==> config.mk <==
export PLATFORM = asap7
export DESIGN_NAME = err_compute_seq
export DESIGN_NICKNAME = d
export VERILOG_FILES = /design/src/rtl/err_compute_seq.sv
export SDC_FILE = /design/constraint.sdc
export NUM_CORES = 1
export LEC_CHECK = 0
export BUFFER_PORTS_ARGS = -buffer_cell BUFx2_ASAP7_75t_R
export CAP_MARGIN = 10
export CORE_AREA = 3 3 23.9 24.1
export CORNER = TC
export DETAILED_ROUTE_END_ITERATION = 10
export DIE_AREA = 0 0 26.9 27.1
export HOLD_SLACK_MARGIN = 5.0
export PLACE_DENSITY = 0.48
export SYNTH_ARGS = -nofsm -noshare
export SYNTH_HDL_FRONTEND = slang
export SYNTH_SLANG_ARGS = --single-unit
==> constraint.sdc <==
# times in ps, capacitances in fF
create_clock -name clk -period 1800 [get_ports clk]
set_input_delay 270 -clock clk [delete_from_list [all_inputs] [get_ports clk]]
set_output_delay 270 -clock clk [all_outputs]
set_load 1 [all_outputs]
==> src/rtl/err_compute_seq.sv <==
// err_compute_seq: sequential line-follower error engine (weighted R minus L IR sum, saturated)
// Ports:
//   clk            system clock, all state on posedge
//   rst_n          synchronous active-low reset
//   strt           start request, sampled in IDLE and DONE
//   IR_R / IR_L    packed right/left IR readings, channel i at [i*IR_W +: IR_W]
//   busy           high while a conversion is in flight (includes the DONE cycle)
//   err_vld        one-cycle strobe when error is updated
//   error          saturated signed error, held between conversions
module err_compute_seq #(
  parameter int NUM_PAIRS = 4,
  parameter int IR_W      = 12,
  parameter int ERR_W     = 16
) (
  input  logic                          clk,
  input  logic                          rst_n,
  input  logic                          strt,
  input  logic [NUM_PAIRS*IR_W-1:0]     IR_R,
  input  logic [NUM_PAIRS*IR_W-1:0]     IR_L,
  output logic                          busy,
  output logic                          err_vld,
  output logic signed [ERR_W-1:0]       error
);
  localparam int NT    = 2*NUM_PAIRS;
  localparam int CW    = $clog2(NT);
  localparam int ACC_W = IR_W+NUM_PAIRS+1;
  localparam int WW    = ACC_W+ERR_W;
  localparam logic signed [WW-1:0] HI = WW'((64'sd1 <<< (ERR_W-1)) - 64'sd1);
  localparam logic signed [WW-1:0] LO = WW'(-(64'sd1 <<< (ERR_W-1)));
  typedef enum logic [1:0] {IDLE, ACCUM, DONE} state_t;
  state_t                      state_q;
  logic [CW-1:0]               cnt_q;
  logic signed [ACC_W-1:0]     acc_q, acc_d, term;
  logic [NUM_PAIRS*IR_W-1:0]   snap_r_q, snap_l_q, sel_w;
  logic [IR_W-1:0]             rd;
  logic signed [WW-1:0]        acc_x;
  logic signed [ERR_W-1:0]     error_q, err_d;
  logic                        err_vld_q;
  int                          ch;
  // Even count steps add the right channel, odd steps subtract the left one.
  always_comb begin
    ch    = int'(cnt_q >> 1);
    sel_w = cnt_q[0] ? snap_l_q : snap_r_q;
    rd    = sel_w[ch*IR_W +: IR_W];
    term  = ACC_W'(rd) << ch;
    acc_d = cnt_q[0] ? acc_q - term : acc_q + term;
    acc_x = WW'(acc_q);
    err_d = acc_x > HI ? ERR_W'(HI) : acc_x < LO ? ERR_W'(LO) : ERR_W'(acc_x);
  end
  always_ff @(posedge clk) begin
    if (!rst_n) begin
      state_q   <= IDLE;
      cnt_q     <= '0;
      acc_q     <= '0;
      error_q   <= '0;
      err_vld_q <= 1'b0;
      snap_r_q  <= '0;
      snap_l_q  <= '0;
    end else begin
      err_vld_q <= 1'b0;
      case (state_q)
        IDLE, DONE: begin
          if (state_q == DONE) begin
            error_q   <= err_d;
            err_vld_q <= 1'b1;
          end
          if (strt) begin
            snap_r_q <= IR_R;
            snap_l_q <= IR_L;
            acc_q    <= '0;
            cnt_q    <= '0;
            state_q  <= ACCUM;
          end else begin
            state_q  <= IDLE;
          end
        end
        ACCUM: begin
          acc_q <= acc_d;
          cnt_q <= cnt_q + CW'(1);
          if (cnt_q == CW'(NT-1)) state_q <= DONE;
        end
        default: state_q <= IDLE;
      endcase
    end
  end
  assign busy    = state_q != IDLE;
  assign err_vld = err_vld_q;
  assign error   = error_q;
endmodule
==> reports/results.ini, run 1 <==
[cts]
post_cts_resized=0
path_clk_slew_ps=17
hold_buffers=0
clock_latency_ps=90
cts_buffers=17
tritoncts=done
cts_setup_buffers=0
clock_sinks=135
root_buffer=BUFx4
htreeDepth=4
clockBufferDepth=2

[detailed_routing]
postRouteAntennaNets=0
vias_per_cell=7.85
drtIter0Drc=278
vias=10079
wl_m2_um=1440
dr_wl_m4_um=304
drt_pre_antenna_iters=4
routedWlPerCell_um=2.91
wl_m3_um=1800
drc=0
wl_um=3740

[worst_setup_path]
critPathLaunchType=flip-flop
cp_top_family=compound AO/OA/AOI/OAI gates
rrSetupSlack_ps=979
cp_max_fo=51
path_cells=BUFx3 -> AND2x2 -> AO211x2 -> OA211x2 -> NOR2x1 -> AND2x2 -> AO32x1 -> AO21x1 -> AND2x2 -> FAx1 -> FAx1 -> OR3x1 -> MAJx2 -> AO221x1 -> AO21x1 -> AOI21x1 -> AO221x1 -> OA211x2 -> OA31x2
crit_buf_inv=1
setup.worst_path.class=flip-flop to flip-flop
r2r_cells=19
cpMaxStageDelayCell=DFFHQNx3
startpoint=cnt_q[1]
cp-end-kind=flip-flop
crit_top_cell=AND2x2
slowest_delay_ps=116
crit_required_ps=1874
r2r_start=cnt_q[1]
crit_cells=19
r2r_end=acc_q[15]
arrival_ps=896

[synthesis]
synth_area_leaders=DFFHQNx1 (29%), OA211x2 (13%), NAND2x1 (10%), BUFx2 (4.3%), AND2x2 (3.4%)
synth_common_cells=NAND2x1 (155), OA211x2 (153), DFFHQNx1 (135), BUFx2 (78), INVx1 (68)
synth_area_um2=134
ys_ff_latch=135
synth_fp_nets=1166
ys_seq_area_frac=0.295
ys_async_sr_fraction=0
synth_top_area_cell=DFFHQNx1
synth_area_per_cell_um2=0.125
netlist.area_leader.share=0.295
ys.flop_type=DFFHQNx1
postSynthCellCount=1065
ys_warn_count=1
synth_most_common_cell=NAND2x1
ys_types=46

[final_layout]
drive_gt1_frac=0.463
final_nets=1218
diodes=0
syn2layout_area_growth_pct=9.54

[min_path]
whs_endpoint=error[11]
hold_path_depth=2
hold_start=error[11]
hp-class=flip-flop to flip-flop

[run]
maxCapViolations=0

[die]
start_util=0.308
ioPinCount=117
die_width_um=26.9
core_um2=433
rows=77
dieArea_um2=729
die_y_um=27.1

[sta]
tns_ps=0
fmax_mhz=1220
setup_viol=0
fin_crit_ps=821
period_share=0.456
relSlewSlack=0.0964
whs_ps=75.2
finClkSkew_ps=7.35
final.setup.worst_slack_ps=979
grt_setup_unrepaired=no
drv_slew=0
tightestPinTransition_ps=289
finalHoldViolations=0

[placement]
dp_hpwl_um=2850
finalWeightedCongestion=0.554
post-place-ws_ps=981
port_buffers=116

[run_status]
status=finished, final reports clean

[global_route]
grt_pass1_wl_um=5460
grt_usage=0.0600
grt_max_degree=116
overflow=0
first_global_vias=9140

[pwr]
ir_drop_mv=0.819
powerDensity_mw_per_mm2=2050
power.leakage_nw=129

power by group:
group	switching, mW	total, mW	leakage (nW)	internal, mW
sequential	0.00884	0.107	30.5	0.0982
clock	0.0456	0.0924	7.42	0.0468
combinational	0.0488	0.0999	90.8	0.0510
total	0.103	0.299	129	0.196
layout make-up:
type,instances,area (um^2)
inverter,69,3.05
sequential,135,39.4
clock inverter,14,2.64
timing repair buffer,123,9.14
tap,154,4.49
fill,2150,287
clock buffer,18,3.57
multi-input combinational,771,84.0
layer usage:
layer / track usage / vias to the layer above
M1: - / 3967
M5: 0.0235 / 2
M7: 0 / -
M4: 0.0266 / 103
M3: 0.120 / 399
M2: 0.122 / 5608
M6: 0 / 0
flip-flops by register name (all words and copies together) (netlist names):
signal,count
snap_r_q,48
acc_q,17
err_vld,1
error,16
snap_l_q,48
state_q,2
cnt_q,3
layout by cell type, fill, tap and decap left out, types with 18 or more instances in the layout:
cell | netlist | routed
OA21x2 | 28 | 28
NOR2x1 | 21 | 21
MAJx2 | 20 | 20
BUFx2 | 78 | 115
INVx1 | 68 | 68
NAND2x1 | 155 | 155
DFFHQNx1 | 135 | 133
AND3x1 | 28 | 28
AND4x1 | 18 | 18
OR3x1 | 40 | 40
OR2x2 | 51 | 51
OR4x1 | 18 | 18
AND2x2 | 52 | 52
AO21x1 | 28 | 28
OA211x2 | 153 | 153
metrics by stage:
step                 util  power [mW]  area [um^2]  std cells
global placement    0.323       0.210          140       1252
global route        0.338       0.309          146       1284
CTS                 0.338       0.301          146       1284
finish              0.338       0.299          146       1284
detailed placement  0.323       0.210          140       1252
floorplan               -       0.198          134       1065
worst min-delay path, cell delays in order (launching register included):
cell and delay, ps:
DFFHQNx1 48, INVx1 10, OA211x2 31
logic make-up (layout without fill, tap and decap cells):
| kind of cell | count (synthesis) | count (layout) | synth area share |
|---|---|---|---|
| and+or+nand+nor | 414 | 414 | 0.287 |
| AOI/OAI and AO/OA | 313 | 313 | 0.292 |
| buffers and inverters | 159 | 224 | 0.0763 |
| DFF | 135 | 135 | 0.295 |
| adders and majority gates | 22 | 22 | 0.0227 |
| xor gates and xnor gates | 22 | 22 | 0.0266 |
worst max path at each step:
| stage | slack, ps | end |
|---|---|---|
| after floorplan | 1139 | acc_q[15] |
| after global placement | 987 | acc_q[15] |
| after detailed placement | 981 | acc_q[15] |
| after CTS | 983 | acc_q[15] |
| after global routing | 950 | acc_q[15] |
| final | 979 | acc_q[15] |
No activity file was read; power rests on OpenSTA's default activity.
==> inputs of run 2 (changes only) <==
--- a/config.mk
+++ b/config.mk
@@ -5,12 +5,13 @@
 export SDC_FILE = /design/constraint.sdc
 export NUM_CORES = 1
 export LEC_CHECK = 0
+export ABC_AREA = 1
 export BUFFER_PORTS_ARGS = -buffer_cell BUFx2_ASAP7_75t_R
 export CAP_MARGIN = 10
-export CORE_AREA = 3 3 23.9 24.1
+export CORE_AREA = 3 3 24.5 24.7
 export CORNER = TC
 export DETAILED_ROUTE_END_ITERATION = 10
-export DIE_AREA = 0 0 26.9 27.1
+export DIE_AREA = 0 0 27.5 27.7
 export HOLD_SLACK_MARGIN = 5.0
 export PLACE_DENSITY = 0.48
 export SYNTH_ARGS = -nofsm -noshare
==> constraint.sdc (replaced) <==
# times in ps, capacitances in fF
create_clock -name clk -period 785 [get_ports clk]
set_input_delay 117.75 -clock clk [delete_from_list [all_inputs] [get_ports clk]]
set_output_delay 117.75 -clock clk [all_outputs]
set_load 1 [all_outputs]
==> run 2 against run 1 <==
Against the previous run: clock power rose to 3.4 times the previous value; total power rose to 2.6 times the previous value; clock skew fell by 0.093 ps; first-iteration DRC count fell by 46%; synthesized area rose by 6.3%; largest cell class unchanged.
==> reports/results.ini, run 2 <==
[final_layout]
drive_gt1_frac=0.298  ; -0.165
final_nets=1368  ; +12%
layout_commonest_cell=NAND2x1
syn2layout_area_growth_pct=10.7
final_cell_mix=NAND2x1 (157), AOI21x1 (148), INVx1 (140)
n_fill_cell=2262  ; +5.2%
top_regs=snap_l_q (48), snap_r_q (48), acc_q (17)
diodes=0  ; unchanged

[worst_setup_path]
path_cells=BUFx10 -> NOR2x1 -> INVx1 -> AOI21x1 -> OAI21x1 -> AOI21x1 -> OAI21x1 -> NAND2x1 -> NOR2x1 -> AOI21x1 -> NOR2x2 -> NAND2x2 -> NAND2x1 -> XOR2x2 -> NAND2x1 -> OAI21x1 -> NAND2x1 -> NAND2x1 -> OAI21x1 -> AO21x1 -> AOI21x1
setup.worst_path.class=flip-flop to flip-flop
cp_max_fo=94  ; +84%
r2r_start=cnt_q[1]
cpMaxStageDelayCell=DFFHQNx3
crit_top_cell=NAND2x1
critPathLaunchType=flip-flop
crit_required_ps=841  ; -1034 ps
cp-end-kind=flip-flop
startpoint=cnt_q[1]
slowest_delay_ps=81  ; -35 ps
arrival_ps=770  ; -126 ps
crit_buf_inv=2  ; +1
cp_top_family=simple AND/OR/NAND/NOR gates

[sta]
tns_ps=0  ; unchanged
final.setup.worst_slack_ps=70.7  ; -908 ps
fin_crit_ps=714  ; -107 ps
drv_slew=0  ; unchanged
grt_setup_unrepaired=no
relSlewSlack=0.200  ; +0.103
setup_viol=0  ; unchanged
tightestPinTransition_ps=256  ; -33.1 ps
fmax_mhz=1400  ; +15%
period_share=0.910  ; +0.454
finalHoldViolations=0  ; unchanged
finClkSkew_ps=7.26  ; -0.0928 ps

[pwr]
powerDensity_mw_per_mm2=4930  ; +140%
power.leakage_nw=137  ; +6.8%
ir_drop_mv=1.91  ; +130%

[synthesis]
synth_top_area_cell=DFFHQNx1
ys_types=33  ; -28%
ys.flop_type=DFFHQNx1
ys_async_sr_fraction=0  ; unchanged
netlist.area_leader.share=0.277  ; -0.0173
synth_common_cells=NAND2x1 (157), AOI21x1 (148), INVx1 (141), DFFHQNx1 (135), OAI21x1 (127)
ys_seq_area_frac=0.277  ; -0.0173
synth_area_um2=142  ; +6.3%
ys_warn_count=1  ; unchanged
synth_area_per_cell_um2=0.118  ; -5.7%
postSynthCellCount=1200  ; +13%
synth_most_common_cell=NAND2x1
synth_fp_nets=1301  ; +12%
synth_area_leaders=DFFHQNx1 (28%), AOI21x1 (12%), OAI21x1 (10%), NAND2x1 (9.7%), NOR2x1 (6.8%)
ys_ff_latch=135  ; unchanged

[detailed_routing]
drt_pre_antenna_iters=4  ; unchanged
drc=0  ; unchanged
drtIter0Drc=149  ; -46%
routedWlPerCell_um=2.49  ; -15%
wl_um=3580  ; -4.3%
postRouteAntennaNets=0  ; unchanged
vias=10002  ; -0.76%
vias_per_cell=6.96  ; -11%

[global_route]
grt_max_degree=117  ; +0.86%
overflow=0  ; unchanged
grt_pass1_wl_um=5430  ; -0.66%
first_global_vias=9432  ; +3.2%
grt_usage=0.0568  ; -0.00320

[cts]
clock_sinks=135  ; unchanged
root_buffer=BUFx8
path_clk_slew_ps=13  ; -5 ps
hold_buffers=0  ; unchanged
htreeDepth=4  ; unchanged
tritoncts=done
clockBufferDepth=2  ; unchanged
post_cts_resized=0  ; unchanged
clock_latency_ps=81  ; -9 ps
cts_setup_buffers=0  ; unchanged
cts_buffers=17  ; unchanged

[die]
dieArea_um2=762  ; +4.5%
ioPinCount=117  ; unchanged
rows=79  ; +2.6%
core_um2=457  ; +5.5%
die_y_um=27.7  ; +2.2%
die_width_um=27.5  ; +2.2%
start_util=0.310  ; +0.00214

[placement]
post-place-ws_ps=114  ; -867 ps
dp_hpwl_um=2710  ; -4.8%
finalWeightedCongestion=0.550  ; -0.88%
port_buffers=116  ; unchanged

[min_path]
hp-class=flip-flop to flip-flop
hold_start=snap_l_q[25]

[run_status]
status=finished, final reports clean

[run]
maxCapViolations=0  ; unchanged

## run 2: cell types whose count changed after synthesis, moves of 25 or more
cell     before  now
OA21x2       28   79
NOR2x1       21  111
INVx1        68  141
AOI21x1      13  148
OR2x2        51    3
BUFx2        78   50
OA211x2     153   64
AO21x1       28   57
OAI21x1      16  127
AND2x2       52   27
OR3x1        40    0
## run 2: report_power, final
part | internal (mW) | switching [mW] | leakage [nW]
combinational | 0.0901 | 0.127 | 94.0
sequential | 0.226 | 0.0153 | 30.6
clock | 0.216 | 0.101 | 12.8
total | 0.532 | 0.243 | 137
## run 2: kinds of logic after synthesis
group                    share of synthesized area
flip-flops                                   0.277
XOR/XNOR                                    0.0170
adder cells (fa/ha/maj)                    0.00473
AO/OA/AOI/OAI                                0.375
AND/OR/NAND/NOR                              0.224
buffers and inverters                        0.101
## run 2: metal layers
layer | routed length (um) | GRT usage
M7 | 0 | 0
M4 | 301 | 0.0283
M2 | 1480 | 0.124
M3 | 1650 | 0.106
M6 | 0 | 0
M5 | 150 | 0.0192
## run 2: cell type report
| type | count | area [um^2] | share of cell area |
|---|---|---|---|
| repair buffers | 126 | 9.68 | 0.0616 |
| inverters | 148 | 6.72 | 0.0428 |
| flip-flops and latches | 135 | 39.4 | 0.251 |
| multi-input cells | 839 | 88.2 | 0.561 |
| well taps | 158 | 4.61 | 0.0293 |
| clock buffers | 28 | 7.90 | 0.0503 |
| clock inverters | 4 | 0.583 | 0.00371 |
## run 2: metrics by stage
step	utilization	cells	total power, mW	hold WS [ps]	area, um^2
detailed placement	0.325	1406	0.466	55.3	149
global placement	0.325	1406	0.465	55.0	149
floorplan	-	1200	0.439	53.5	142
CTS	0.344	1438	0.782	54.5	157
global route	0.344	1438	0.800	56.8	157
finish	0.344	1438	0.775	55.7	157
## run 2: worst paths after layout
check	slack, ps	to	cells past startpoint
setup reg to reg	71	acc_q[12]	21
hold / removal	56	snap_l_q[25]	1
hold reg to reg	56	snap_l_q[25]	1
setup / recovery	71	acc_q[12]	21
==> inputs of run 3 (changes only) <==
--- a/config.mk
+++ b/config.mk
@@ -5,13 +5,12 @@
 export SDC_FILE = /design/constraint.sdc
 export NUM_CORES = 1
 export LEC_CHECK = 0
-export ABC_AREA = 1
 export BUFFER_PORTS_ARGS = -buffer_cell BUFx2_ASAP7_75t_R
 export CAP_MARGIN = 10
-export CORE_AREA = 3 3 24.5 24.7
+export CORE_AREA = 3 3 23.9 24.1
 export CORNER = TC
 export DETAILED_ROUTE_END_ITERATION = 10
-export DIE_AREA = 0 0 27.5 27.7
+export DIE_AREA = 0 0 26.9 27.1
 export HOLD_SLACK_MARGIN = 5.0
 export PLACE_DENSITY = 0.48
 export SYNTH_ARGS = -nofsm -noshare
==> run 3 against run 2 <==
Against the previous run: the run now ends with max-slew violations unresolved; total power shrank 7.4%; cell area fell by 6.5%; sequential power increased by 2%; largest cell class unchanged; fmax decreased by 0.39%; worst setup slack got worse by 2.8 ps; global-route usage up 0.28 points; routed wire length up 2.9%; critical path depth down 7; via count grew 0.62%.
==> reports/results.ini, run 3 (same netlist as run 1, synthesis figures left out) <==
[worst_setup_path]
cp_max_fo=42  ; -55%
rrSetupSlack_ps=68  ; -3 ps
arrival_ps=798  ; +28 ps
cp-end-kind=flip-flop
slowest_delay_ps=102  ; +21 ps
setup.worst_path.class=flip-flop to flip-flop
crit_required_ps=866  ; +25 ps
cpMaxStageDelayCell=DFFHQNx3
cp_top_family=simple AND/OR/NAND/NOR gates
critPathLaunchType=flip-flop
crit_buf_inv=1  ; -1
path_cells=BUFx6f -> OA211x2 -> OR3x1 -> AO33x2 -> AO221x1 -> OR4x2 -> OA211x2 -> OR3x1 -> OR5x1 -> AO221x1 -> NAND2x1 -> OA21x2 -> AND5x1 -> OR4x2

[run_status]
violations=max-slew violations
status=finished, violations left

[pwr]
internal-power_mw=0.497  ; -6.6%
ir_drop_mv=2.01  ; +5.3%
pwr-share-comb=0.322  ; +0.041
p_clk_frac=0.337  ; -0.071
power.leakage_nw=132  ; -4.0%
p_switching_mw=0.221  ; -9.2%
power_frac_seq=0.341  ; +0.030
p_total_mw=0.718  ; -7.4%
switching_share=0.308  ; -0.00613
powerDensity_mw_per_mm2=4880  ; -0.99%

[min_path]
hp-class=primary input to flip-flop

[sta]
finClkSkew_ps=11.4  ; +4.10 ps
relSlewSlack=-0.111  ; -0.311
final.setup.worst_slack_ps=68.0  ; -2.76 ps
fmax_mhz=1390  ; -0.39%
tightestPinTransition_ps=355  ; +99.4 ps
grt_setup_unrepaired=no
fin_crit_ps=717  ; +2.76 ps
period_share=0.913  ; +0.00352
setup_viol=0  ; unchanged
drv_slew=52  ; +52
tns_ps=0  ; unchanged
finalHoldViolations=0  ; unchanged

[cts]
clockBufferDepth=2  ; unchanged
cts_setup_buffers=0  ; unchanged
post_cts_resized=0  ; unchanged
clock_sinks=135  ; unchanged
hold_buffers=0  ; unchanged
cts_buffers=17  ; unchanged
htreeDepth=4  ; unchanged
clock_latency_ps=97  ; +16 ps
path_clk_slew_ps=16  ; +3 ps
tritoncts=done
root_buffer=BUFx4

[placement]
finalWeightedCongestion=0.549  ; -0.16%
dpl_cell_area_um2=141  ; -5.2%
port_buffers=116  ; unchanged
dp_hpwl_um=2840  ; +4.7%
post-place-ws_ps=74.0  ; -39.9 ps

[global_route]
grt_max_degree=143  ; +22%
overflow=0  ; unchanged
first_global_vias=9038  ; -4.2%
grt_pass1_wl_um=5380  ; -0.87%
grt_usage=0.0596  ; +0.00277

[detailed_routing]
drtIter0Drc=334  ; +120%
wl_m3_um=1750  ; +6.1%
dr_wl_m4_um=303  ; +0.66%
vias_per_cell=7.81  ; +12%
postRouteAntennaNets=0  ; unchanged
drc=0  ; unchanged
wl_m2_um=1430  ; -3.8%
vias=10064  ; +0.62%
routedWlPerCell_um=2.86  ; +15%
drt_pre_antenna_iters=4  ; unchanged
wl_um=3680  ; +2.9%

[final_layout]
syn2layout_area_growth_pct=10.0
top_regs=snap_l_q (48), snap_r_q (48), acc_q (17)
layout_commonest_cell=NAND2x1
final_cell_mix=NAND2x1 (155), OA211x2 (153), DFFHQNx1 (133)
finalInstanceArea_um2=147  ; -6.5%
n_fill_cell=2070  ; -8.5%
final_nets=1224  ; -11%
diodes=0  ; unchanged
drive_gt1_frac=0.465  ; +0.168

[die]
die_y_um=27.1  ; -2.2%
dieArea_um2=729  ; -4.3%
start_util=0.308  ; -0.00214
rows=77  ; -2.5%
core_um2=433  ; -5.2%
die_width_um=26.9  ; -2.2%
ioPinCount=117  ; unchanged

[run]
maxCapViolations=0  ; unchanged

run 3: worst reg2reg max path, stage delays in order (launching register included):
cell and delay, ps:
DFFHQNx3 102, BUFx6f 43, OA211x2 81, OR3x1 37
AO33x2 48, AO221x1 35, OR4x2 74, OA211x2 51
OR3x1 37, OR5x1 46, AO221x1 36, NAND2x1 27
OA21x2 31, AND5x1 41, OR4x2 19
run 3: stage by stage:
stage | utilization | hold slack (ps) | instances
6_report | 0.339 | 54.7 | 1289
5_1_grt | 0.339 | 46.8 | 1289
4_1_cts | 0.339 | 50.5 | 1289
3_5_place_dp | 0.325 | 75.7 | 1258
3_3_place_gp | 0.325 | 75.4 | 1258
2_1_floorplan | - | 74.2 | 1065
run 3: final cells by class:
class	instances	area (um^2)	share of cell area
clock inverters	6	0.510	0.00347
clock buffers	25	5.58	0.0380
multi-input cells	771	84.0	0.572
flip-flops and latches	135	39.4	0.268
well taps	154	4.49	0.0306
inverters	69	3.05	0.0207
repair buffers	129	9.90	0.0674
run 3: power groups by stage:
| stage | Clock (mW) | Combinational, mW | Sequential, mW |
|---|---|---|---|
| 2_1_floorplan | 0 | 0.210 | 0.243 |
| 3_3_place_gp | 0 | 0.230 | 0.252 |
| 3_5_place_dp | 0 | 0.231 | 0.252 |
| 4_1_cts | 0.245 | 0.231 | 0.246 |
| 5_1_grt | 0.252 | 0.242 | 0.246 |
| 6_report | 0.242 | 0.231 | 0.245 |
run 3: final timing paths:
kind,to,depth (start not counted),startpoint
min reg2reg,error[13],2,error[13]
max,acc_q[14],14,cnt_q[1]
min,snap_l_q[12],2,IR_L[12]
max reg2reg,acc_q[14],14,cnt_q[1]
run 3: per-layer routing:
metal,up-vias,share of wire,GRT usage
M1,3975,-,-
M2,5608,0.39,0.122
M3,371,0.47,0.116
M4,108,0.082,0.0293
M5,2,0.056,0.0243
M6,0,0,0
M7,-,0,0
